The PDK used here is IHP SG13G2 with a modified .lib file: the timing, capacitance and power values were changed, while the .lef, .gds and wire RC files are unchanged. All results below are for the modified .lib, and differ from what the original PDK gives.

===== src/rtl/ultrasonic_echo_emulator.sv =====
// Ultrasonic range-sensor responder: accepts a trigger pulse, waits out the
// acoustic burst, then returns an echo whose width encodes the target distance.
module ultrasonic_echo_emulator #(
  parameter int unsigned TRIG_MIN_CYC  = 1000,
  parameter int unsigned BURST_DLY_CYC = 20000,
  parameter int unsigned CYC_PER_CM    = 5800,
  parameter int unsigned MIN_CM        = 2,
  parameter int unsigned MAX_CM        = 400,
  parameter int unsigned TIMEOUT_CYC   = 3800000,
  parameter int unsigned HOLDOFF_CYC   = 6000000
) (
  input  logic       clk,
  input  logic       rst_n,
  input  logic       trigger,
  input  logic [8:0] distance_cm,
  input  logic       object_present,
  output logic       echo,
  output logic       busy,
  output logic       trig_err
);

  typedef enum logic [2:0] {
    IDLE,
    TRIG_HI,
    BURST,
    ECHO,
    HOLDOFF
  } state_t;

  state_t      state, state_nxt;
  logic [31:0] cnt, cnt_nxt;
  logic [31:0] echo_w, echo_w_nxt;
  logic        err_nxt;
  logic        sync1, trig_s, trig_d;
  logic        rise, fall;
  logic [31:0] dist_ext, w_calc;

  assign rise = trig_s & ~trig_d;
  assign fall = ~trig_s & trig_d;

  always_comb begin
    dist_ext = 32'(distance_cm);
    if (!object_present || dist_ext > MAX_CM)
      w_calc = TIMEOUT_CYC;
    else if (dist_ext < MIN_CM)
      w_calc = MIN_CM * CYC_PER_CM;
    else
      w_calc = dist_ext * CYC_PER_CM;
  end

  always_ff @(posedge clk or negedge rst_n) begin
    if (!rst_n) begin
      sync1    <= 1'b0;
      trig_s   <= 1'b0;
      trig_d   <= 1'b0;
      state    <= IDLE;
      cnt      <= '0;
      echo_w   <= '0;
      echo     <= 1'b0;
      busy     <= 1'b0;
      trig_err <= 1'b0;
    end else begin
      sync1    <= trigger;
      trig_s   <= sync1;
      trig_d   <= trig_s;
      state    <= state_nxt;
      cnt      <= cnt_nxt;
      echo_w   <= echo_w_nxt;
      echo     <= (state_nxt == ECHO);
      busy     <= (state_nxt != IDLE);
      trig_err <= err_nxt;
    end
  end

  always_comb begin
    state_nxt  = state;
    cnt_nxt    = cnt;
    echo_w_nxt = echo_w;
    err_nxt    = 1'b0;
    unique case (state)
      IDLE: begin
        if (rise) begin
          state_nxt = TRIG_HI;
          cnt_nxt   = 32'd1;
        end
      end
      TRIG_HI: begin
        if (fall) begin
          cnt_nxt = '0;
          if (cnt >= TRIG_MIN_CYC) begin
            state_nxt  = BURST;
            echo_w_nxt = w_calc;
          end else begin
            state_nxt = IDLE;
            err_nxt   = 1'b1;
          end
        end else if (trig_s && cnt < TRIG_MIN_CYC) begin
          cnt_nxt = cnt + 32'd1;
        end
      end
      // Runs BURST_DLY_CYC+1 cycles so echo lands BURST_DLY_CYC+3 cycles
      // after the first clock that sampled the raw trigger low.
      BURST: begin
        if (cnt == BURST_DLY_CYC) begin
          state_nxt = ECHO;
          cnt_nxt   = '0;
        end else begin
          cnt_nxt = cnt + 32'd1;
        end
      end
      ECHO: begin
        if (cnt == echo_w - 32'd1) begin
          state_nxt = HOLDOFF;
          cnt_nxt   = '0;
        end else begin
          cnt_nxt = cnt + 32'd1;
        end
      end
      HOLDOFF: begin
        if (cnt == HOLDOFF_CYC - 32'd1) begin
          state_nxt = IDLE;
          cnt_nxt   = '0;
        end else begin
          cnt_nxt = cnt + 32'd1;
        end
      end
      default: begin
        state_nxt = IDLE;
        cnt_nxt   = '0;
      end
    endcase
  end

endmodule


===== config.mk =====
export PLATFORM = ihp-sg13g2
export DESIGN_NAME = ultrasonic_echo_emulator
export DESIGN_NICKNAME = d
export VERILOG_FILES = /design/src/rtl/ultrasonic_echo_emulator.sv
export SDC_FILE = /design/constraint.sdc
export NUM_CORES = 1
export LEC_CHECK = 0
export BUFFER_PORTS_ARGS = -buffer_cell sg13g2_buf_2
export CORE_ASPECT_RATIO = 1.5
export CORE_UTILIZATION = 45
export DETAILED_ROUTE_END_ITERATION = 8
export HOLD_SLACK_MARGIN = 0.12
export LIB_FILES = /design/modified/sg13g2_stdcell_typ_1p20V_25C.lib
export PLACE_DENSITY_LB_ADDON = 0.2
export SYNTH_ARGS = -nofsm -noshare
export SYNTH_HDL_FRONTEND = slang
export SYNTH_SLANG_ARGS = --single-unit
export TNS_END_PERCENT = 50

===== constraint.sdc =====
create_clock -name clk -period 6.1 [get_ports clk]
set_clock_uncertainty 0.1 [all_clocks]
set_input_delay 1.22 -clock clk [delete_from_list [all_inputs] [get_ports clk]]
set_output_delay 1.22 -clock clk [all_outputs]
set_load 0.1 [all_outputs]

===== ihp-sg13g2_excerpts/config.mk =====
# Some lines of ihp-sg13g2/config.mk
# A value set with ?= is a default, which the design's own settings replace.
export DONT_USE_CELLS += \
sg13g2_lgcp_1 \
sg13g2_sighold \
sg13g2_slgcp_1 \
sg13g2_dfrbp_2
export IO_PLACER_V ?= Metal2
export IO_PLACER_H ?= Metal3
export CORE_MARGIN ?= 17.5
export PLACE_DENSITY ?= 0.65
export MIN_ROUTING_LAYER    ?= Metal2
export MAX_ROUTING_LAYER    ?= Metal5

===== ihp-sg13g2_excerpts/tech.lef =====
# Some lines of ihp-sg13g2/lef/sg13g2_tech.lef
LAYER Metal1
  TYPE ROUTING ;
  DIRECTION HORIZONTAL ;
  PITCH 0.42 ;
  WIDTH 0.16 ;
END Metal1
LAYER Metal2
  TYPE ROUTING ;
  DIRECTION VERTICAL ;
  PITCH 0.48 ;
  WIDTH 0.20 ;
END Metal2
LAYER Metal3
  TYPE ROUTING ;
  DIRECTION HORIZONTAL ;
  PITCH 0.42 ;
  WIDTH 0.20 ;
END Metal3
LAYER Metal4
  TYPE ROUTING ;
  DIRECTION VERTICAL ;
  PITCH 0.48 ;
  WIDTH 0.20 ;
END Metal4
LAYER Metal5
  TYPE ROUTING ;
  DIRECTION HORIZONTAL ;
  PITCH 0.42 ;
  WIDTH 0.20 ;
END Metal5
# Some lines of ihp-sg13g2/lef/sg13g2_stdcell.lef
SITE CoreSite
  CLASS CORE ;
  SIZE 0.48 BY 3.78 ;
END CoreSite

===== ihp-sg13g2_excerpts/setRC.tcl =====
# Some lines of ihp-sg13g2/setRC.tcl
# Resistance in kohm and capacitance in pF, per um of wire. Final timing uses extracted values instead.
set_layer_rc -layer Metal2 -resistance 2.53519E-03 -capacitance 1.69121E-04
set_layer_rc -layer Metal3 -resistance 1.54329E-03 -capacitance 1.82832E-04
set_layer_rc -layer Metal4 -resistance 6.31424E-04 -capacitance 1.66454E-04
set_layer_rc -layer Metal5 -resistance 6.84051E-04 -capacitance 8.57431E-05
set_wire_rc -signal -resistance 2.07259E-03 -capacitance 1.73072E-04
set_wire_rc -clock -resistance 2.48603E-03 -capacitance 1.44812E-04

===== ihp-sg13g2_excerpts/modified/cells.lib =====
/* modified .lib (not the original values) */
/* An excerpt, not the whole library; the values are the modified ones that the flow read. It holds,
   for a selection of cell families, the type with the most instances after synthesis (run 1). It
   also covers part of the worst setup path after synthesis (run 1). Some of that path's arcs have
   their delay table, with only the index points near the path's slews and loads. Of an arc's
   conditions, only those that set its delay on the path are kept. Further tables are examples, with
   their first few index points only. Everything else is left out. */
/* /design/modified/sg13g2_stdcell_typ_1p20V_25C.lib (modified) */
library (sg13g2_stdcell_typ_1p20V_25C) {
  delay_model : table_lookup;
  capacitive_load_unit (1,pf);
  leakage_power_unit : "1pW";
  time_unit : "1ns";
  voltage_unit : "1V";
  nom_voltage : 1.2;
  power_lut_template (POWER_7x7ds1) {
    variable_1 : input_transition_time;
    variable_2 : total_output_net_capacitance;
  }
  lu_table_template (TIMING_DELAY_7x7ds1) {
    variable_1 : input_net_transition;
    variable_2 : total_output_net_capacitance;
  }
  power_lut_template (passive_POWER_7x1ds1) {
    variable_1 : input_transition_time;
  }
  cell (sg13g2_a21oi_1) {
    area : 9.072;
    cell_leakage_power : 81.2787;
    pin (Y) {
      direction : "output";
      function : "!((A1*A2)+B1)";
      max_capacitance : 0.3;
    }
    pin (A1) {
      direction : "input";
      capacitance : 0.00280295;
    }
    pin (A2) {
      direction : "input";
      capacitance : 0.00283603;
    }
    pin (B1) {
      direction : "input";
      capacitance : 0.00267681;
    }
  }
  cell (sg13g2_a221oi_1) {
    area : 14.5152;
    pin (Y) {
      direction : "output";
      function : "!((A1*A2)+(B1*B2)+C1)";
      max_capacitance : 0.3;
      timing () {
        related_pin : "B2";
        timing_sense : negative_unate;
        timing_type : combinational;
        when : "(A1 * !A2 * B1 * !C1)";
        cell_rise (TIMING_DELAY_7x7ds1) {
          index_1 ("0.174, 0.3294");
          index_2 ("0.001, 0.0234");
          values ( \
            "0.149615, 0.346124", \
            "0.180556, 0.39519" \
          );
        }
      }
    }
    pin (A1) {
      direction : "input";
      capacitance : 0.00275889;
    }
    pin (A2) {
      direction : "input";
      capacitance : 0.0027923;
    }
    pin (B1) {
      direction : "input";
      capacitance : 0.00271981;
    }
    pin (B2) {
      direction : "input";
      capacitance : 0.00280915;
    }
    pin (C1) {
      direction : "input";
      capacitance : 0.00265599;
    }
  }
  cell (sg13g2_and2_1) {
    area : 9.072;
    cell_leakage_power : 115.592;
    pin (X) {
      direction : "output";
      function : "(A*B)";
      max_capacitance : 0.3;
    }
    pin (A) {
      direction : "input";
      capacitance : 0.00266969;
    }
    pin (B) {
      direction : "input";
      capacitance : 0.00266293;
    }
  }
  cell (sg13g2_and4_1) {
    area : 14.5152;
    pin (X) {
      direction : "output";
      function : "(A*B*C*D)";
      max_capacitance : 0.3;
      timing () {
        related_pin : "D";
        timing_sense : positive_unate;
        timing_type : combinational;
        cell_fall (TIMING_DELAY_7x7ds1) {
          index_1 ("0.0186, 0.0966");
          index_2 ("0.001, 0.0234");
          values ( \
            "0.0906155, 0.162324", \
            "0.138514, 0.210812" \
          );
        }
      }
    }
    pin (A) {
      direction : "input";
      capacitance : 0.00248826;
    }
    pin (B) {
      direction : "input";
      capacitance : 0.00262058;
    }
    pin (C) {
      direction : "input";
      capacitance : 0.00261575;
    }
    pin (D) {
      direction : "input";
      capacitance : 0.00262411;
    }
  }
  cell (sg13g2_buf_1) {
    area : 7.2576;
    cell_leakage_power : 120.246;
    pin (X) {
      direction : "output";
      function : "A";
      max_capacitance : 0.3;
    }
    pin (A) {
      direction : "input";
      capacitance : 0.00192388;
    }
  }
  cell (sg13g2_buf_2) {
    area : 9.072;
    pin (X) {
      direction : "output";
      function : "A";
      max_capacitance : 0.6;
      timing () {
        related_pin : "A";
        timing_sense : positive_unate;
        timing_type : combinational;
        cell_rise (TIMING_DELAY_7x7ds1) {
          index_1 ("0.0186, 0.0966");
          index_2 ("0.001, 0.0468");
          values ( \
            "0.0790563, 0.177945", \
            "0.131847, 0.232259" \
          );
        }
      }
    }
    pin (A) {
      direction : "input";
      capacitance : 0.00222637;
    }
  }
  cell (sg13g2_dfrbpq_1) {
    area : 48.9888;
    cell_leakage_power : 551.357;
    pin (Q) {
      direction : "output";
      function : "IQ";
      max_capacitance : 0.3;
      timing () {
        related_pin : "CLK";
        timing_sense : non_unate;
        timing_type : rising_edge;
        cell_rise (TIMING_DELAY_7x7ds1) {
          index_1 ("0.0186, 0.0966");
          index_2 ("0.001, 0.0234, 0.039");
          values ( \
            "0.207895, 0.294669, 0.35228", \
            "0.257864, 0.345404, 0.403168" \
          );
        }
      }
    }
    pin (CLK) {
      direction : "input";
      capacitance : 0.00293586;
      internal_power () {
        rise_power (passive_POWER_7x1ds1) {
          index_1 ("0.0186, 0.0966, 0.174");
          values ( \
            "0.00751182, 0.00724914, 0.00726709" \
          );
        }
      }
    }
    pin (D) {
      direction : "input";
      capacitance : 0.0015048;
    }
    pin (RESET_B) {
      direction : "input";
      capacitance : 0.00539186;
    }
    ff (IQ,IQN) {
      clear : "RESET_B'";
      clocked_on : "CLK";
      next_state : "D";
    }
  }
  cell (sg13g2_inv_1) {
    area : 5.4432;
    cell_leakage_power : 70.5636;
    pin (Y) {
      direction : "output";
      function : "!(A)";
      max_capacitance : 0.3;
      timing () {
        related_pin : "A";
        timing_sense : negative_unate;
        timing_type : combinational;
        cell_rise (TIMING_DELAY_7x7ds1) {
          index_1 ("0.0186, 0.0966, 0.174");
          index_2 ("0.001, 0.0234");
          values ( \
            "0.0213873, 0.0882928", \
            "0.0414267, 0.132474", \
            "0.0514377, 0.167471" \
          );
        }
      }
    }
    pin (A) {
      direction : "input";
      capacitance : 0.00301082;
    }
  }
  cell (sg13g2_mux2_1) {
    area : 18.144;
    cell_leakage_power : 197.071;
    pin (X) {
      direction : "output";
      function : "(!S*A0)+(S*A1)";
      max_capacitance : 0.3;
      timing () {
        related_pin : "S";
        timing_sense : negative_unate;
        timing_type : combinational;
        when : "(A0 * !A1)";
        cell_fall (TIMING_DELAY_7x7ds1) {
          index_1 ("0.0966, 0.174, 0.3294");
          index_2 ("0.001, 0.0234, 0.039");
          values ( \
            "0.256268, 0.354616, 0.408627", \
            "0.287966, 0.386138, 0.440371", \
            "0.333435, 0.431747, 0.485831" \
          );
        }
      }
    }
    pin (A0) {
      direction : "input";
      capacitance : 0.00264152;
    }
    pin (A1) {
      direction : "input";
      capacitance : 0.00274038;
    }
    pin (S) {
      direction : "input";
      capacitance : 0.00479779;
    }
  }
  cell (sg13g2_nand2_1) {
    area : 7.2576;
    cell_leakage_power : 43.8726;
    pin (Y) {
      direction : "output";
      function : "!(A*B)";
      max_capacitance : 0.3;
    }
    pin (A) {
      direction : "input";
      capacitance : 0.00277049;
    }
    pin (B) {
      direction : "input";
      capacitance : 0.002859;
    }
  }
  cell (sg13g2_nand3_1) {
    area : 9.072;
    pin (Y) {
      direction : "output";
      function : "!(A*B*C)";
      max_capacitance : 0.3;
      timing () {
        related_pin : "C";
        timing_sense : negative_unate;
        timing_type : combinational;
        cell_fall (TIMING_DELAY_7x7ds1) {
          index_1 ("0.0186, 0.0966");
          index_2 ("0.001, 0.0234, 0.039");
          values ( \
            "0.0942993, 0.317646, 0.470981", \
            "0.136773, 0.369209, 0.523365" \
          );
        }
      }
    }
    pin (A) {
      direction : "input";
      capacitance : 0.00276458;
    }
    pin (B) {
      direction : "input";
      capacitance : 0.00288911;
    }
    pin (C) {
      direction : "input";
      capacitance : 0.00286;
    }
  }
  cell (sg13g2_nor2_1) {
    area : 7.2576;
    cell_leakage_power : 48.9249;
    pin (Y) {
      direction : "output";
      function : "!(A+B)";
      max_capacitance : 0.3;
      internal_power () {
        related_pin : "B";
        rise_power (POWER_7x7ds1) {
          index_1 ("0.0186, 0.0966, 0.174");
          index_2 ("0.001, 0.0234, 0.039");
          values ( \
            "0.00208262, 0.00247215, 0.00247449", \
            "0.00200484, 0.002236, 0.00226911", \
            "0.00214851, 0.00221537, 0.00223312" \
          );
        }
      }
    }
    pin (A) {
      direction : "input";
      capacitance : 0.0026758;
    }
    pin (B) {
      direction : "input";
      capacitance : 0.00256877;
    }
  }
  cell (sg13g2_nor4_2) {
    area : 21.7728;
    pin (Y) {
      direction : "output";
      function : "!(A+B+C+D)";
      max_capacitance : 0.6;
      timing () {
        related_pin : "B";
        timing_sense : negative_unate;
        timing_type : combinational;
        cell_rise (TIMING_DELAY_7x7ds1) {
          index_1 ("0.0186, 0.0966, 0.174");
          index_2 ("0.001, 0.0468, 0.078");
          values ( \
            "0.111722, 0.400269, 0.594009", \
            "0.138361, 0.428303, 0.622431", \
            "0.155698, 0.450599, 0.645137" \
          );
        }
      }
    }
    pin (A) {
      direction : "input";
      capacitance : 0.00506781;
    }
    pin (B) {
      direction : "input";
      capacitance : 0.0050311;
    }
    pin (C) {
      direction : "input";
      capacitance : 0.00499141;
    }
    pin (D) {
      direction : "input";
      capacitance : 0.00486989;
    }
  }
  cell (sg13g2_o21ai_1) {
    area : 9.072;
    cell_leakage_power : 81.0496;
    pin (Y) {
      direction : "output";
      function : "!((A1+A2)*B1)";
      max_capacitance : 0.3;
      timing () {
        related_pin : "A1";
        timing_sense : negative_unate;
        timing_type : combinational;
        cell_rise (TIMING_DELAY_7x7ds1) {
          index_1 ("0.0186, 0.0966, 0.174");
          index_2 ("0.001, 0.0234");
          values ( \
            "0.0761993, 0.254935", \
            "0.108697, 0.291876", \
            "0.129828, 0.323492" \
          );
        }
      }
    }
    pin (A1) {
      direction : "input";
      capacitance : 0.00320297;
    }
    pin (A2) {
      direction : "input";
      capacitance : 0.00317357;
    }
    pin (B1) {
      direction : "input";
      capacitance : 0.00304915;
    }
  }
  cell (sg13g2_or2_1) {
    area : 9.072;
    cell_leakage_power : 102.257;
    pin (X) {
      direction : "output";
      function : "(A+B)";
      max_capacitance : 0.3;
    }
    pin (A) {
      direction : "input";
      capacitance : 0.00232062;
    }
    pin (B) {
      direction : "input";
      capacitance : 0.00215929;
    }
  }
  cell (sg13g2_or4_1) {
    area : 14.5152;
    pin (X) {
      direction : "output";
      function : "(A+B+C+D)";
      max_capacitance : 0.3;
      timing () {
        related_pin : "D";
        timing_sense : positive_unate;
        timing_type : combinational;
        cell_rise (TIMING_DELAY_7x7ds1) {
          index_1 ("0.0186, 0.0966, 0.174");
          index_2 ("0.001, 0.0234");
          values ( \
            "0.101158, 0.218043", \
            "0.1664, 0.284916", \
            "0.207557, 0.328562" \
          );
        }
      }
    }
    pin (A) {
      direction : "input";
      capacitance : 0.00243258;
    }
    pin (B) {
      direction : "input";
      capacitance : 0.00234732;
    }
    pin (C) {
      direction : "input";
      capacitance : 0.00231653;
    }
    pin (D) {
      direction : "input";
      capacitance : 0.00223935;
    }
  }
  cell (sg13g2_xnor2_1) {
    area : 14.5152;
    cell_leakage_power : 136.337;
    pin (Y) {
      direction : "output";
      function : "!(A^B)";
      max_capacitance : 0.3;
      timing () {
        related_pin : "A";
        timing_sense : positive_unate;
        timing_type : combinational;
        when : "B";
        cell_rise (TIMING_DELAY_7x7ds1) {
          index_1 ("0.0186, 0.0966, 0.174");
          index_2 ("0.001, 0.0234");
          values ( \
            "0.0743833, 0.143721", \
            "0.105988, 0.17633", \
            "0.127607, 0.199083" \
          );
        }
      }
      internal_power () {
        related_pin : "B";
        rise_power (POWER_7x7ds1) {
          index_1 ("0.0186, 0.0966");
          index_2 ("0.001, 0.0234");
          values ( \
            "0.00906831, 0.00903062", \
            "0.00868392, 0.00886364" \
          );
        }
      }
    }
    pin (A) {
      direction : "input";
      capacitance : 0.0059591;
    }
    pin (B) {
      direction : "input";
      capacitance : 0.00539361;
    }
  }
}

The following results are with the modified .lib, not the original.
### Cells and area after synthesis (run 1), for the excerpt's cell types

Instances and area
* nor2_1: number 103, area of all instances 747.5 um^2
* nand2_1: number 78, area of all instances 566.1 um^2
* o21ai_1: number 65, area of all instances 589.7 um^2
* a21oi_1: number 63, area of all instances 571.5 um^2
* dfrbpq_1: number 60, area of all instances 2939.3 um^2
* buf_1: number 59, area of all instances 428.2 um^2
* xnor2_1: number 56, area of all instances 812.9 um^2
* nand3_1: number 47, area of all instances 426.4 um^2
* inv_1: number 40, area of all instances 217.7 um^2
* buf_2: number 26, area of all instances 235.9 um^2
* a221oi_1: number 21, area of all instances 304.8 um^2
* and2_1: number 18, area of all instances 163.3 um^2
* or2_1: number 16, area of all instances 145.2 um^2
* mux2_1: number 12, area of all instances 217.7 um^2
* and4_1: number 7, area of all instances 101.6 um^2
* nor4_2: number 5, area of all instances 108.9 um^2
* or4_1: number 4, area of all instances 58.1 um^2
* other types (18): number 279, area of all instances 3264.6 um^2
* total: number 959, area of all instances 11899.3 um^2

### Slew, load and delay along the worst setup path after synthesis (run 1)

OpenSTA, ideal clock, no wires.

* kind: input port to flip-flop
* arrival at the input port: 1.2200 ns

Arcs
* buf_2: pins A->X, edge in and out rise->rise, input transition 0.0000 ns, output load 0.0236 pF, cell delay 0.1152 ns, output arrival 1.3352 ns
* xnor2_1: pins A->Y, edge in and out rise->rise, input transition 0.0825 ns, output load 0.0023 pF, cell delay 0.1042 ns, output arrival 1.4394 ns
* buf_2: pins A->X, edge in and out rise->rise, input transition 0.0559 ns, output load 0.0383 pF, cell delay 0.1854 ns, output arrival 1.6248 ns
* mux2_1: pins S->X, edge in and out rise->fall, input transition 0.1241 ns, output load 0.0026 pF, cell delay 0.2746 ns, output arrival 1.8994 ns
* a21oi_1: pins B1->Y, edge in and out fall->rise, input transition 0.0521 ns, output load 0.0051 pF, cell delay 0.0768 ns, output arrival 1.9762 ns
* or3_1: pins A->X, edge in and out rise->rise, input transition 0.0700 ns, output load 0.0057 pF, cell delay 0.1862 ns, output arrival 2.1624 ns
* nand3_1: pins C->Y, edge in and out rise->fall, input transition 0.0646 ns, output load 0.0108 pF, cell delay 0.2190 ns, output arrival 2.3814 ns
* a221oi_1: pins B2->Y, edge in and out fall->rise, input transition 0.2059 ns, output load 0.0081 pF, cell delay 0.2192 ns, output arrival 2.6006 ns
* or4_1: pins D->X, edge in and out rise->rise, input transition 0.1731 ns, output load 0.0060 pF, cell delay 0.2339 ns, output arrival 2.8345 ns
* nand4_1: pins B->Y, edge in and out rise->fall, input transition 0.0711 ns, output load 0.0024 pF, cell delay 0.1649 ns, output arrival 2.9994 ns
* a21o_1: pins B1->X, edge in and out fall->fall, input transition 0.1390 ns, output load 0.0104 pF, cell delay 0.1549 ns, output arrival 3.1544 ns
* and4_1: pins D->X, edge in and out fall->fall, input transition 0.0483 ns, output load 0.0050 pF, cell delay 0.1218 ns, output arrival 3.2762 ns
* nor4_2: pins B->Y, edge in and out fall->rise, input transition 0.0377 ns, output load 0.0015 pF, cell delay 0.1214 ns, output arrival 3.3975 ns

* arrival: 3.3975 ns
* required time: 5.8188 ns
* setup slack: 2.4212 ns

The following results are with the modified .lib, not the original.
==> results of run 1 <==
## layout by cell type, fill, tap and decap left out, types with 5 or more instances in the layout
| master | netlist | layout |
|---|---|---|
| sg13g2_nor3_1 | 41 | 41 |
| sg13g2_nand3_1 | 47 | 47 |
| sg13g2_a21o_1 | 22 | 22 |
| sg13g2_or2_1 | 16 | 16 |
| sg13g2_nor2_1 | 103 | 103 |
| sg13g2_a21oi_1 | 63 | 63 |
| sg13g2_xnor2_1 | 56 | 56 |
| sg13g2_nand3b_1 | 7 | 7 |
| sg13g2_nand4_1 | 19 | 19 |
| sg13g2_mux2_1 | 12 | 12 |
| sg13g2_inv_1 | 40 | 44 |
| sg13g2_dfrbpq_1 | 60 | 60 |
| sg13g2_buf_1 | 59 | 63 |
| sg13g2_nand2b_1 | 34 | 34 |
| sg13g2_and2_1 | 18 | 18 |
| sg13g2_buf_2 | 26 | 18 |
| sg13g2_a22oi_1 | 36 | 36 |
| sg13g2_nor4_2 | 5 | 5 |
| sg13g2_nand2_1 | 78 | 78 |
| sg13g2_xor2_1 | 41 | 41 |
| sg13g2_or3_1 | 5 | 5 |
| sg13g2_buf_16 | 0 | 16 |
| sg13g2_and4_1 | 7 | 7 |
| sg13g2_a221oi_1 | 21 | 21 |
| sg13g2_nor4_1 | 13 | 13 |
| sg13g2_nor2b_1 | 29 | 29 |
| sg13g2_o21ai_1 | 65 | 65 |
| sg13g2_and3_1 | 11 | 11 |
## cells in the mapped netlist, types with 16 or more instances
cell type | instances | area share (%)
sg13g2_a21o_1 | 22 | 2.3
sg13g2_a21oi_1 | 63 | 4.8
sg13g2_a221oi_1 | 21 | 2.6
sg13g2_a22oi_1 | 36 | 3.3
sg13g2_and2_1 | 18 | 1.4
sg13g2_buf_1 | 59 | 3.6
sg13g2_buf_2 | 26 | 2.0
sg13g2_dfrbpq_1 | 60 | 25
sg13g2_inv_1 | 40 | 1.8
sg13g2_nand2_1 | 78 | 4.8
sg13g2_nand2b_1 | 34 | 2.6
sg13g2_nand3_1 | 47 | 3.6
sg13g2_nand4_1 | 19 | 1.7
sg13g2_nor2_1 | 103 | 6.3
sg13g2_nor2b_1 | 29 | 2.2
sg13g2_nor3_1 | 41 | 3.1
sg13g2_o21ai_1 | 65 | 5.0
sg13g2_or2_1 | 16 | 1.2
sg13g2_xnor2_1 | 56 | 6.8
sg13g2_xor2_1 | 41 | 5.0
## layer usage
| layer | up-vias | share of wire [%] | GRT usage, % |
|---|---|---|---|
| Metal3 | 284 | 34 | 10.2 |
| Metal2 | 2968 | 58 | 25.8 |
| Metal5 | - | 0.020 | 0 |
| Metal4 | 2 | 7.9 | 0.615 |
| Metal1 | 3347 | - | - |
## through the flow
step / setup slack (ps) / instances / total power, mW / hold WS (ps)
floorplan: 2420 / 959 / 0.608 / 147
global placement: 1510 / 942 / 0.674 / 158
detailed placement: 1450 / 942 / 0.673 / 150
CTS: 1870 / 963 / 1.10 / 177
global route: 1500 / 963 / 1.15 / 182
finish: 1820 / 963 / 1.09 / 169
## logic make-up (layout without fill, tap and decap cells)
logic type | count (synthesis) | after routing | synth area share [%]
compound gates | 207 | 207 | 18.0
xor+xnor | 97 | 97 | 11.8
buf+inv | 138 | 142 | 9.61
flops | 60 | 60 | 24.7
mux | 14 | 14 | 2.47
simple gates | 443 | 443 | 33.4
## layout make-up
class,instances,area [µm²],share of cell area [%]
Clock buffer,17,749,6.06
Clock inverter,4,21.8,0.176
Inverter,40,218,1.76
Multi-Input combinational cell,761,7820,63.2
Sequential cell,60,2940,23.8
Timing Repair Buffer,81,621,5.02
## worst max-delay path by stage
stage | endpoint | depth (start not counted)
final | echo_w[20] | 15
after CTS | echo_w[20] | 15
after global routing | echo_w[20] | 15
after global placement | echo_w[20] | 15
after detailed placement | echo_w[20] | 15
after floorplan | echo_w[20] | 13
## worst max-delay path: stages
cell             delay [ps]
sg13g2_buf_2            140
sg13g2_buf_2            200
sg13g2_buf_1            230
sg13g2_buf_1            260
sg13g2_o21ai_1           80
sg13g2_a21o_1           120
sg13g2_nand3_1          280
sg13g2_nand3_1          210
sg13g2_nand3_1          390
sg13g2_a221oi_1         340
sg13g2_or4_1            290
sg13g2_nand4_1          200
sg13g2_a21o_1           180
sg13g2_and4_1           140
sg13g2_nor4_2           130
## power breakdown
| part | internal [mW] | switching (mW) | total (mW) |
|---|---|---|---|
| Combinational | 0.108 | 0.192 | 0.299 |
| Clock | 0.286 | 0.133 | 0.420 |
| Sequential | 0.364 | 0.00921 | 0.373 |
| Total | 0.758 | 0.334 | 1.09 |
==> parameters.txt, run 1 <==
Parameter                              Value

Setup path
  Kind of end point of the critical path    register
  Required @ worst endpoint    about 6200 ps
  Reg2Reg Launch Point    cnt[25]
  Reg-to-Reg End    cnt[28]
  Launching instance or port of the critical path    distance_cm[6]
  R2R cell count    11
  Critical path class    in2reg
  Kind of start point of the critical path    input port
  Slack of the worst reg-to-reg path    approximately 3000 ps
  Worst Path Max Fanout    8
  Critical path arrival    ~4400 ps

Worst hold path
  End point of the most critical hold path    trig_s
  Cells on Worst Hold Path    0
  Class of the worst hold path    reg2reg
  Hold wc startpoint    sync1

Clock network
  Buffer levels on the longest clock path    2
  TritonCTS clock tree    built
  Resized cells post-CTS    0
  Post-CTS setup buffer count    0
  Number of clock buffers inserted by TritonCTS    17
  Buffer type at the clock tree root    sg13g2_buf_8
  Clock Pin Slew Worst Setup and Hold Paths    about 40 ps
  Number of hold-repair buffers added at the cts stage    0
  Clock insertion delay at the later pin of the skew report    approximately 400 ps
  Htree depth    4
  Count of clock tree sinks    60

Finish
  Area added between synthesis and finish    3.92%
  Antenna fix cells    0
  Flip-flop count of the largest register after layout    32
  Share of the core filled with cells in the final layout    between 40% and 50%
  Cell area after layout    around 12000 µm²
  Top register by number of flip-flops    cnt
  Leading registers by flop count    cnt (32), echo_w (19), state (3)
  Final-stage net count    between 900 and 1000
  Ratio of cells with drive above 1 in the final layout    4.78%
  Fill count    between 1500 and 2000

Pwr
  Maximum resistive drop on vdd    1.15 mV
  Leakage    945 nW
  Pwr Density    around 88 nW/µm²

Floorplanning
  Die area    slightly below 40000 µm²
  Width of the die    168 µm
  Initial core utilization    45.7%
  Placeable core area    26000 µm²
  Total I/O pin count    16
  Chip height    234 µm
  Total number of placement rows    52
  # Taps    0

Run status
  Violations in the final reports    fanout limit
  Outcome    finished with violations

Detailed routing
  Wl on Metal2    between 10000 and 15000 µm
  First-iteration detailed-routing DRC count    a little under 600
  Overall via count from detail_route    ~6600
  Metal4 Wirelength    approximately 2000 µm
  Iteration count of the initial detailed-routing pass    5
  Total length of routed Metal3 wires    about 8500 µm
  Post-DR vias/cell    approximately 6.9
  Routed length per instance    about 26 µm
  Routed Antenna Nets    0
  Total Routed Length    24700 µm
  Residual DRC count    0

STA
  Number of max-slew violations in the final report    0
  Worst-margin pin slew    between 700 and 800 ps
  Pins over their fanout limit    1
  Worst slew margin    between 70% and 80%
  Final min period    4280 ps
  Final setup violation count    0
  Number of hold violations in the final report    0
  Total Negative Setup Slacks    0 ps
  Unrepaired setup endpoints after global routing    false
  Peak Freq    between 200 and 250 MHz
  Post-route fraction of the period consumed by the critical path    roughly 70%

Global routing
  Number of global-route vias before repair    roughly 6200
  Antenna violations before repair    0
  GRT Overall Usage    under 10%
  Largest net degree at the start of global routing    17
  Wire length of the first global-routing pass    approximately 40000 µm
  Leftover overflow at the end of global routing    0

Yosys
  #FFs+latches synth    60
  Cell variety after synth    35
  Nets in the synthesized netlist    around 970
  Share of synthesized area occupied by flip-flops and latches    24.7%
  Syn. warnings    1
  Most used DFF post-synth    sg13g2_dfrbpq_1
  Post-synthesis instance area    around 12000 µm²
  Cell count after synthesis    ~960
  Mean instance size in the synthesized netlist    12.4 µm²

Place
  Number of buffers added on ports    15
  Post-place instance area    ~12000 µm²
  Detailed placer's ending HPWL    ~20000 µm
  Routability congestion estimate from global placement    0.507

Flow run
  Maximum Capacitance Violations    0
Power figures use the tool's default switching activity.
==> run 2, diff against run 1 <==
Clock period 6.1 ns to 3.6 ns, I/O delays scaled along.
The following results are with the modified .lib, not the original.
==> run 2 against run 1 <==
The run still ends with fanout limit unresolved. Clock power rose by 70%. Utilization rose by 2.1 points. Sequential power is 69% higher. Design area up 4.5%. Count of clock-buffer cells in the layout unchanged. Critical path type unchanged. Critical endpoint unchanged. Largest power group unchanged. Highest routed layer is now Metal4.
==> parameters.txt, run 2 (synthesis gave the netlist of run 1 again) <==
Parameter                              Value

STA
  Post-route fraction of the period consumed by the critical path    approximately 93%
  Total Negative Setup Slacks    0 ps (unchanged)
  Number of max-slew violations in the final report    0 (unchanged)
  Number of hold violations in the final report    0 (unchanged)
  Pins over their fanout limit    1 (unchanged)
  Final min period    around 3400 ps
  Final setup violation count    0 (unchanged)
  Worst slew margin    81.3% (was 71.3%)
  Peak Freq    298 MHz
  Worst path setup slack after routing    242 ps (was 1820 ps)
  Worst-margin pin slew    469 ps (was 719 ps)
  Unrepaired setup endpoints after global routing    false (unchanged)

Worst hold path
  Class of the worst hold path    reg2reg (unchanged)
  Cells on Worst Hold Path    0 (unchanged)

Detailed routing
  First-iteration detailed-routing DRC count    593 (was 589)
  Total length of routed Metal3 wires    8800 µm (was 8490 µm)
  Routed length per instance    25.0 µm (was 25.7 µm)
  Iteration count of the initial detailed-routing pass    4 (was 5)
  Residual DRC count    0 (unchanged)
  Total Routed Length    25900 µm (was 24700 µm)
  Wl on Metal2    14700 µm (was 14200 µm)
  Routed Antenna Nets    0 (unchanged)
  Metal4 Wirelength    2410 µm (was 1960 µm)
  Post-DR vias/cell    6.70 (was 6.85)
  Overall via count from detail_route    6947 (was 6601)

Clock network
  Resized cells post-CTS    0 (unchanged)
  Post-CTS setup buffer count    0 (unchanged)
  Number of hold-repair buffers added at the cts stage    0 (unchanged)
  Clock insertion delay at the later pin of the skew report    410 ps (was 400 ps)
  Htree depth    4 (unchanged)
  Buffer type at the clock tree root    sg13g2_buf_8 (unchanged)
  Buffer levels on the longest clock path    2 (unchanged)
  TritonCTS clock tree    built (unchanged)
  Clock Pin Slew Worst Setup and Hold Paths    40 ps (about the same)
  Number of clock buffers inserted by TritonCTS    17 (unchanged)
  Count of clock tree sinks    60 (unchanged)

Setup path
  Kind of end point of the critical path    register (unchanged)
  Critical path arrival    3480 ps (was 4410 ps)
  R2R cell count    10 (was 11)
  Buffering stage count on the worst path with inverters included    3 (was 4)
  Largest delay share family, worst path    simple AND/OR/NAND/NOR gates (unchanged)
  Crit-path slowest cell    sg13g2_nand3b_1 (was sg13g2_nand3_1)
  Critical path class    in2reg (unchanged)
  Largest stage delay on the critical path    280 ps (was 390 ps)
  Cell Chain, Critical Path    buf_2 > buf_2 > buf_1 > nand2b_1 > a22oi_1 > nand3b_1 > nand3_1 > nand3_1 > a221oi_1 > or4_1 > nand4_1 > a21o_1 > and4_1 > nor4_2 (was buf_2 > buf_2 > buf_1 > buf_1 > o21ai_1 > a21o_1 > nand3_1 > nand3_1 > nand3_1 > a221oi_1 > or4_1 > nand4_1 > a21o_1 > and4_1 > nor4_2)
  Required @ worst endpoint    3720 ps (was 6230 ps)
  Kind of start point of the critical path    input port (unchanged)
  Cell count along the critical path    14 (was 15)
  Worst Path Max Fanout    8 (unchanged)

Global routing
  Leftover overflow at the end of global routing    0 (unchanged)
  Number of global-route vias before repair    6315 (was 6215)
  Top Usage Layer GRT    Metal2 (unchanged)
  Antenna violations before repair    0 (unchanged)
  Fraction of Metal2 tracks used by global routing    27.0% (was 25.8%)
  Fraction of Metal4 tracks used by global routing    0.731% (was 0.615%)
  GRT Overall Usage    9.04% (was 8.66%)
  Metal3 demand-to-capacity share in global routing    10.6% (was 10.2%)
  Largest net degree at the start of global routing    17 (unchanged)
  Wire length of the first global-routing pass    40700 µm (was 39800 µm)

Floorplanning
  Total I/O pin count    16 (unchanged)
  Die area    39300 µm² (unchanged)
  # Taps    0 (unchanged)
  Chip height    234 µm (unchanged)
  Total number of placement rows    52 (unchanged)
  Placeable core area    26000 µm² (unchanged)
  Initial core utilization    45.7% (unchanged)
  Width of the die    168 µm (unchanged)

Finish
  Leading cell type in the layout, fill and taps excluded    sg13g2_buf_1 (was sg13g2_nor2_1)
  Area added between synthesis and finish    8.61% (was 3.92%)
  Flip-flop count of the largest register after layout    32 (unchanged)
  Leading registers by flop count    cnt (32), echo_w (19), state (3) (unchanged)
  Most frequent cells in the layout    sg13g2_buf_1, sg13g2_nor2_1, sg13g2_nand2_1 (was sg13g2_nor2_1, sg13g2_nand2_1, sg13g2_o21ai_1)
  Top register by number of flip-flops    cnt (unchanged)
  Antenna fix cells    0 (unchanged)
  Ratio of cells with drive above 1 in the final layout    5.59% (was 4.78%)
  Cell area after layout    12900 µm² (was 12400 µm²)
  Final-stage net count    1048 (was 974)
  Fill count    1666 (was 1665)

Flow run
  Maximum Capacitance Violations    0 (unchanged)

Pwr
  Maximum resistive drop on vdd    2.53 mV (was 1.15 mV)
  Leakage    902 nW (was 945 nW)
  Pwr Density    146 nW/µm² (was 88.4 nW/µm²)

Place
  Number of buffers added on ports    15 (unchanged)
  Placement Setup Slack    -96.8 ps (was 1450 ps)
  Detailed placer's ending HPWL    21500 µm (was 20300 µm)
  Routability congestion estimate from global placement    0.509 (was 0.507)
  Post-place instance area    12200 µm² (was 11600 µm²)

Run status
  Violations in the final reports    fanout limit (unchanged)
  Outcome    finished with violations (unchanged)
run 2: path summary, 6_finish.rpt:
path | endpoint | slack, ps | startpoint
worst max-delay path | echo_w[20] | 240 | distance_cm[7]
worst min-delay path | trig_s | 180 | sync1
worst max register to register | cnt[14] | 430 | echo_w[4]
worst min register to register | trig_s | 180 | sync1
max in group asynchronous | busy | 1970 | rst_n
min in group asynchronous | trig_s | 490 | rst_n
run 2: metal layers:
layer / part of all wire, % / vias to the layer above
Metal1: - / 3502
Metal2: 57 / 3128
Metal3: 34 / 317
Metal4: 9.3 / 0
Metal5: 0 / -
run 2: power by group:
| group | switching (mW) | total [mW] | internal [mW] |
|---|---|---|---|
| logic | 0.334 | 0.535 | 0.201 |
| clock network | 0.229 | 0.715 | 0.485 |
| registers | 0.0149 | 0.632 | 0.617 |
| total | 0.577 | 1.88 | 1.30 |
run 2: layout make-up:
cell class                 count  area [µm²]  share of cell area (%)
multi-input combinational    761        7820                    60.5
clock inverter                 4        21.8                   0.168
inverter                      40         218                    1.68
sequential                    60        2940                    22.7
timing repair buffer         155        1180                    9.12
clock buffer                  17         749                    5.80
run 2: worst reg2reg max path, stage by stage (launching register included):
cell             delay, ps
sg13g2_dfrbpq_1        290
sg13g2_nor4_2          280
sg13g2_nand4_1         470
sg13g2_nor2_1          240
sg13g2_nand3_1         210
sg13g2_mux2_1          260
sg13g2_nor4_1          280
sg13g2_nand3_1         390
sg13g2_nand2b_2        180
sg13g2_and4_1          260
sg13g2_nor2_1           60
run 2: metrics by stage:
stage                     utilization, %  power (mW)  cells  hold WS (ps)
after global placement              46.7        1.17   1016           163
final                               49.6        1.88   1037           176
after CTS                           49.6        1.89   1037           184
after detailed placement            46.7        1.17   1016           153
after floorplan                        -        1.03    959           147
after global routing                49.6        1.99   1037           189
==> run 3, diff against run 2 <==
Settings changed: ABC_AREA set to 1.
The following results are with the modified .lib, not the original.
==> run 3 against run 2 <==
The flow still finishes with violations (fanout limit). Sequential cell count did not move. Clock power hardly changed. Sequential share of layout area up 5.0 points. Die area shrank 14%. Routed wire length decreased by 33%. Global-route usage fell by 1.9 points. Largest power group is now registers. Highest routed layer unchanged.
==> parameters.txt, run 3 <==
Parameter                              Value

Run status
  Outcome    finished with violations (unchanged)
  Violations in the final reports    fanout limit (unchanged)

Setup path
  Largest delay share family, worst path    simple AND/OR/NAND/NOR gates (unchanged)
  Buffering stage count on the worst path with inverters included    5 (was 3)
  Crit-path slowest cell    sg13g2_dfrbpq_1 (was sg13g2_nand3b_1)
  Required @ worst endpoint    3730 ps (was 3720 ps)
  Largest stage delay on the critical path    320 ps (was 280 ps)
  Kind of start point of the critical path    register (was input port)
  Critical path class    reg2reg (was in2reg)
  Cell Chain, Critical Path    nor3_2 > inv_2 > nor4_2 > inv_2 > nor4_2 > inv_2 > nor4_2 > nor2_1 > xnor2_1 > nor4_1 > nand2_1 > nor3_1 > nand2_2 > inv_1 > a21oi_2 > nor2b_2 > buf_4 > a21oi_2 (was buf_2 > buf_2 > buf_1 > nand2b_1 > a22oi_1 > nand3b_1 > nand3_1 > nand3_1 > a221oi_1 > or4_1 > nand4_1 > a21o_1 > and4_1 > nor4_2)
  Critical path arrival    3280 ps (was 3480 ps)
  Worst Path Max Fanout    8 (unchanged)
  Kind of end point of the critical path    register (unchanged)

Pwr
  Leakage    755 nW (was 902 nW)
  Fraction of power spent switching nets    32.1% (was 30.7%)
  Pwr Density    196 nW/µm² (was 146 nW/µm²)
  Proportion of power drawn by combinational gates    30.7% (was 28.4%)
  Switch Pwr    0.668 mW (was 0.577 mW)
  Power, Total    2.08 mW (was 1.88 mW)
  Clock network fraction of total power    34.5% (was 38.0%)
  Fraction of power consumed by sequential logic    34.8% (was 33.6%)
  Internal power    1.41 mW (was 1.30 mW)
  Maximum resistive drop on vdd    2.82 mV (was 2.53 mV)

Floorplanning
  Total number of placement rows    47 (was 52)
  Total I/O pin count    16 (unchanged)
  # Taps    0 (unchanged)
  Die area    33800 µm² (was 39300 µm²)
  Placeable core area    21400 µm² (was 26000 µm²)
  Initial core utilization    46.3% (was 45.7%)
  Chip height    217 µm (was 234 µm)
  Width of the die    156 µm (was 168 µm)

Yosys
  #FFs+latches synth    60 (unchanged)
  Library cell with the highest instance count after synthesis    sg13g2_nor2_1 (unchanged)
  Nets in the synthesized netlist    829 (was 972)
  Most frequent cells after synthesis    sg13g2_nor2_1, sg13g2_inv_1, sg13g2_xnor2_1 (was sg13g2_nor2_1, sg13g2_nand2_1, sg13g2_o21ai_1)
  Post-synthesis instance area    9900 µm² (was 11900 µm²)
  Mean instance size in the synthesized netlist    12.1 µm² (was 12.4 µm²)
  Cell variety after synth    35 (unchanged)
  Top cell type's share of synthesized area    29.7% (was 24.7%)
  Biggest area contributors in the synthesized netlist    sg13g2_dfrbpq_1, sg13g2_nor2_1, sg13g2_xnor2_1, sg13g2_inv_1, sg13g2_a21oi_1 (was sg13g2_dfrbpq_1, sg13g2_xnor2_1, sg13g2_nor2_1, sg13g2_xor2_1, sg13g2_o21ai_1)
  Most used DFF post-synth    sg13g2_dfrbpq_1 (unchanged)
  Syn. warnings    1 (unchanged)
  Cell type with the largest total area after synthesis    sg13g2_dfrbpq_1 (unchanged)
  Share of synthesized area occupied by flip-flops and latches    29.7% (was 24.7%)
  Cell count after synthesis    816 (was 959)

Global routing
  Antenna violations before repair    0 (unchanged)
  GRT Overall Usage    7.13% (was 9.04%)
  Leftover overflow at the end of global routing    0 (unchanged)
  Wire length of the first global-routing pass    28400 µm (was 40700 µm)
  Largest net degree at the start of global routing    17 (unchanged)
  Number of global-route vias before repair    4761 (was 6315)

STA
  Peak Freq    317 MHz (was 298 MHz)
  Worst-margin pin slew    417 ps (was 469 ps)
  Post-route worst hold slack    176 ps (about the same)
  Post-route fraction of the period consumed by the critical path    87.5% (was 93.3%)
  Pins over their fanout limit    1 (unchanged)
  Worst slew margin    83.4% (was 81.3%)
  Final min period    3150 ps (was 3360 ps)
  Number of hold violations in the final report    0 (unchanged)
  Number of max-slew violations in the final report    0 (unchanged)
  Final setup violation count    0 (unchanged)
  Total Negative Setup Slacks    0 ps (unchanged)
  Unrepaired setup endpoints after global routing    false (unchanged)

Detailed routing
  Overall via count from detail_route    4975 (was 6947)
  Iteration count of the initial detailed-routing pass    5 (was 4)
  Routed length per instance    20.5 µm (was 25.0 µm)
  Residual DRC count    0 (unchanged)
  Total Routed Length    17300 µm (was 25900 µm)
  Routed Antenna Nets    0 (unchanged)
  Post-DR vias/cell    5.89 (was 6.70)
  First-iteration detailed-routing DRC count    334 (was 593)

Clock network
  Buffer type at the clock tree root    sg13g2_buf_8 (unchanged)
  Count of clock tree sinks    60 (unchanged)
  Number of clock buffers inserted by TritonCTS    17 (unchanged)
  Clock insertion delay at the later pin of the skew report    400 ps (was 410 ps)
  Clock Pin Slew Worst Setup and Hold Paths    40 ps (about the same)
  Number of hold-repair buffers added at the cts stage    0 (unchanged)
  TritonCTS clock tree    built (unchanged)
  Htree depth    4 (unchanged)
  Buffer levels on the longest clock path    2 (unchanged)

Finish
  Final-stage net count    855 (was 1048)
  Leading cell type in the layout, fill and taps excluded    sg13g2_nor2_1 (was sg13g2_buf_1)
  Flip-flop count of the largest register after layout    32 (unchanged)
  Final std cells w/o fill    844 (was 1037)
  Antenna fix cells    0 (unchanged)
  Ratio of cells with drive above 1 in the final layout    12.1% (was 5.59%)
  Top register by number of flip-flops    cnt (unchanged)
  Leading registers by flop count    cnt (32), echo_w (19), state (3) (unchanged)
  Share of the core filled with cells in the final layout    49.4% (was 49.6%)
  Most frequent cells in the layout    sg13g2_nor2_1, sg13g2_inv_1, sg13g2_xnor2_1 (was sg13g2_buf_1, sg13g2_nor2_1, sg13g2_nand2_1)
  Area added between synthesis and finish    6.85% (was 8.61%)

Place
  Detailed placer's ending HPWL    14400 µm (was 21500 µm)
  Routability congestion estimate from global placement    0.505 (was 0.509)
  Number of buffers added on ports    15 (unchanged)
  DP Cell Count    823 (was 1016)

Worst hold path
  Class of the worst hold path    reg2reg (unchanged)

Flow run
  Maximum Capacitance Violations    0 (unchanged)
==> run 3: path summary, 6_finish.rpt <==
check	end	startpoint	cells past startpoint	slack, ps
hold reg to reg	trig_s	sync1	0	180
hold / removal	trig_s	sync1	0	180
max in group asynchronous	cnt[14]	rst_n	3	2000
setup / recovery	cnt[19]	echo_w[3]	18	450
setup reg to reg	cnt[19]	echo_w[3]	18	450
min in group asynchronous	echo_w[7]	rst_n	2	840
==> run 3: through the flow <==
step	cell area (µm²)	worst slack [ps]
2_1_floorplan	9900	685
3_3_place_gp	9810	200
3_5_place_dp	9810	155
4_1_cts	10600	352
5_1_grt	10600	15.9
6_report	10600	449
==> run 3: final cells by class <==
type                            instances  area (µm²)
Multi-Input combinational cell        554        5610
Timing Repair Buffer                   34         281
Inverter                              175         982
Clock buffer                           17         749
Fill cell                            1321       10800
Sequential cell                        60        2940
Clock inverter                          4        21.8
==> run 3: kinds of logic (layout without fill, tap and decap cells) <==
kind of cell | Yosys count | count (layout) | share of synthesized area (%)
AOI/OAI and AO/OA | 112 | 112 | 11.4
xor gates and xnor gates | 92 | 92 | 13.5
muxes | 1 | 1 | 0.183
DFF | 60 | 60 | 29.7
buffers and inverters | 202 | 230 | 13.7
and+or+nand+nor | 349 | 349 | 31.5
==> run 3: power by group through the flow <==
stage                     registers [mW]  clock network, mW  logic (mW)
final                              0.723              0.716       0.639
after global routing               0.731              0.758       0.726
after CTS                          0.723              0.728       0.639
after detailed placement           0.730                  0       0.637
after global placement             0.729                  0       0.623
after floorplan                    0.724                  0       0.532
==> run 3: repair_timing <==
item | 4_1_cts | 5_1_grt
resized for setup | 0 | 1
endpoints found under the hold margin | 0 | 0
setup buffers | 0 | 0
endpoints found under the setup margin | 0 | 1
==> run 3: routing by layer <==
layer / part of all wire (%) / vias up / global-route usage [%] / wire length [µm]
Metal1: - / 2654 / - / -
Metal2: 61 / 2163 / 20.6 / 10600
Metal3: 32 / 158 / 8.45 / 5590
Metal4: 6.8 / 0 / 0.714 / 1190
Metal5: 0 / - / 0 / 0
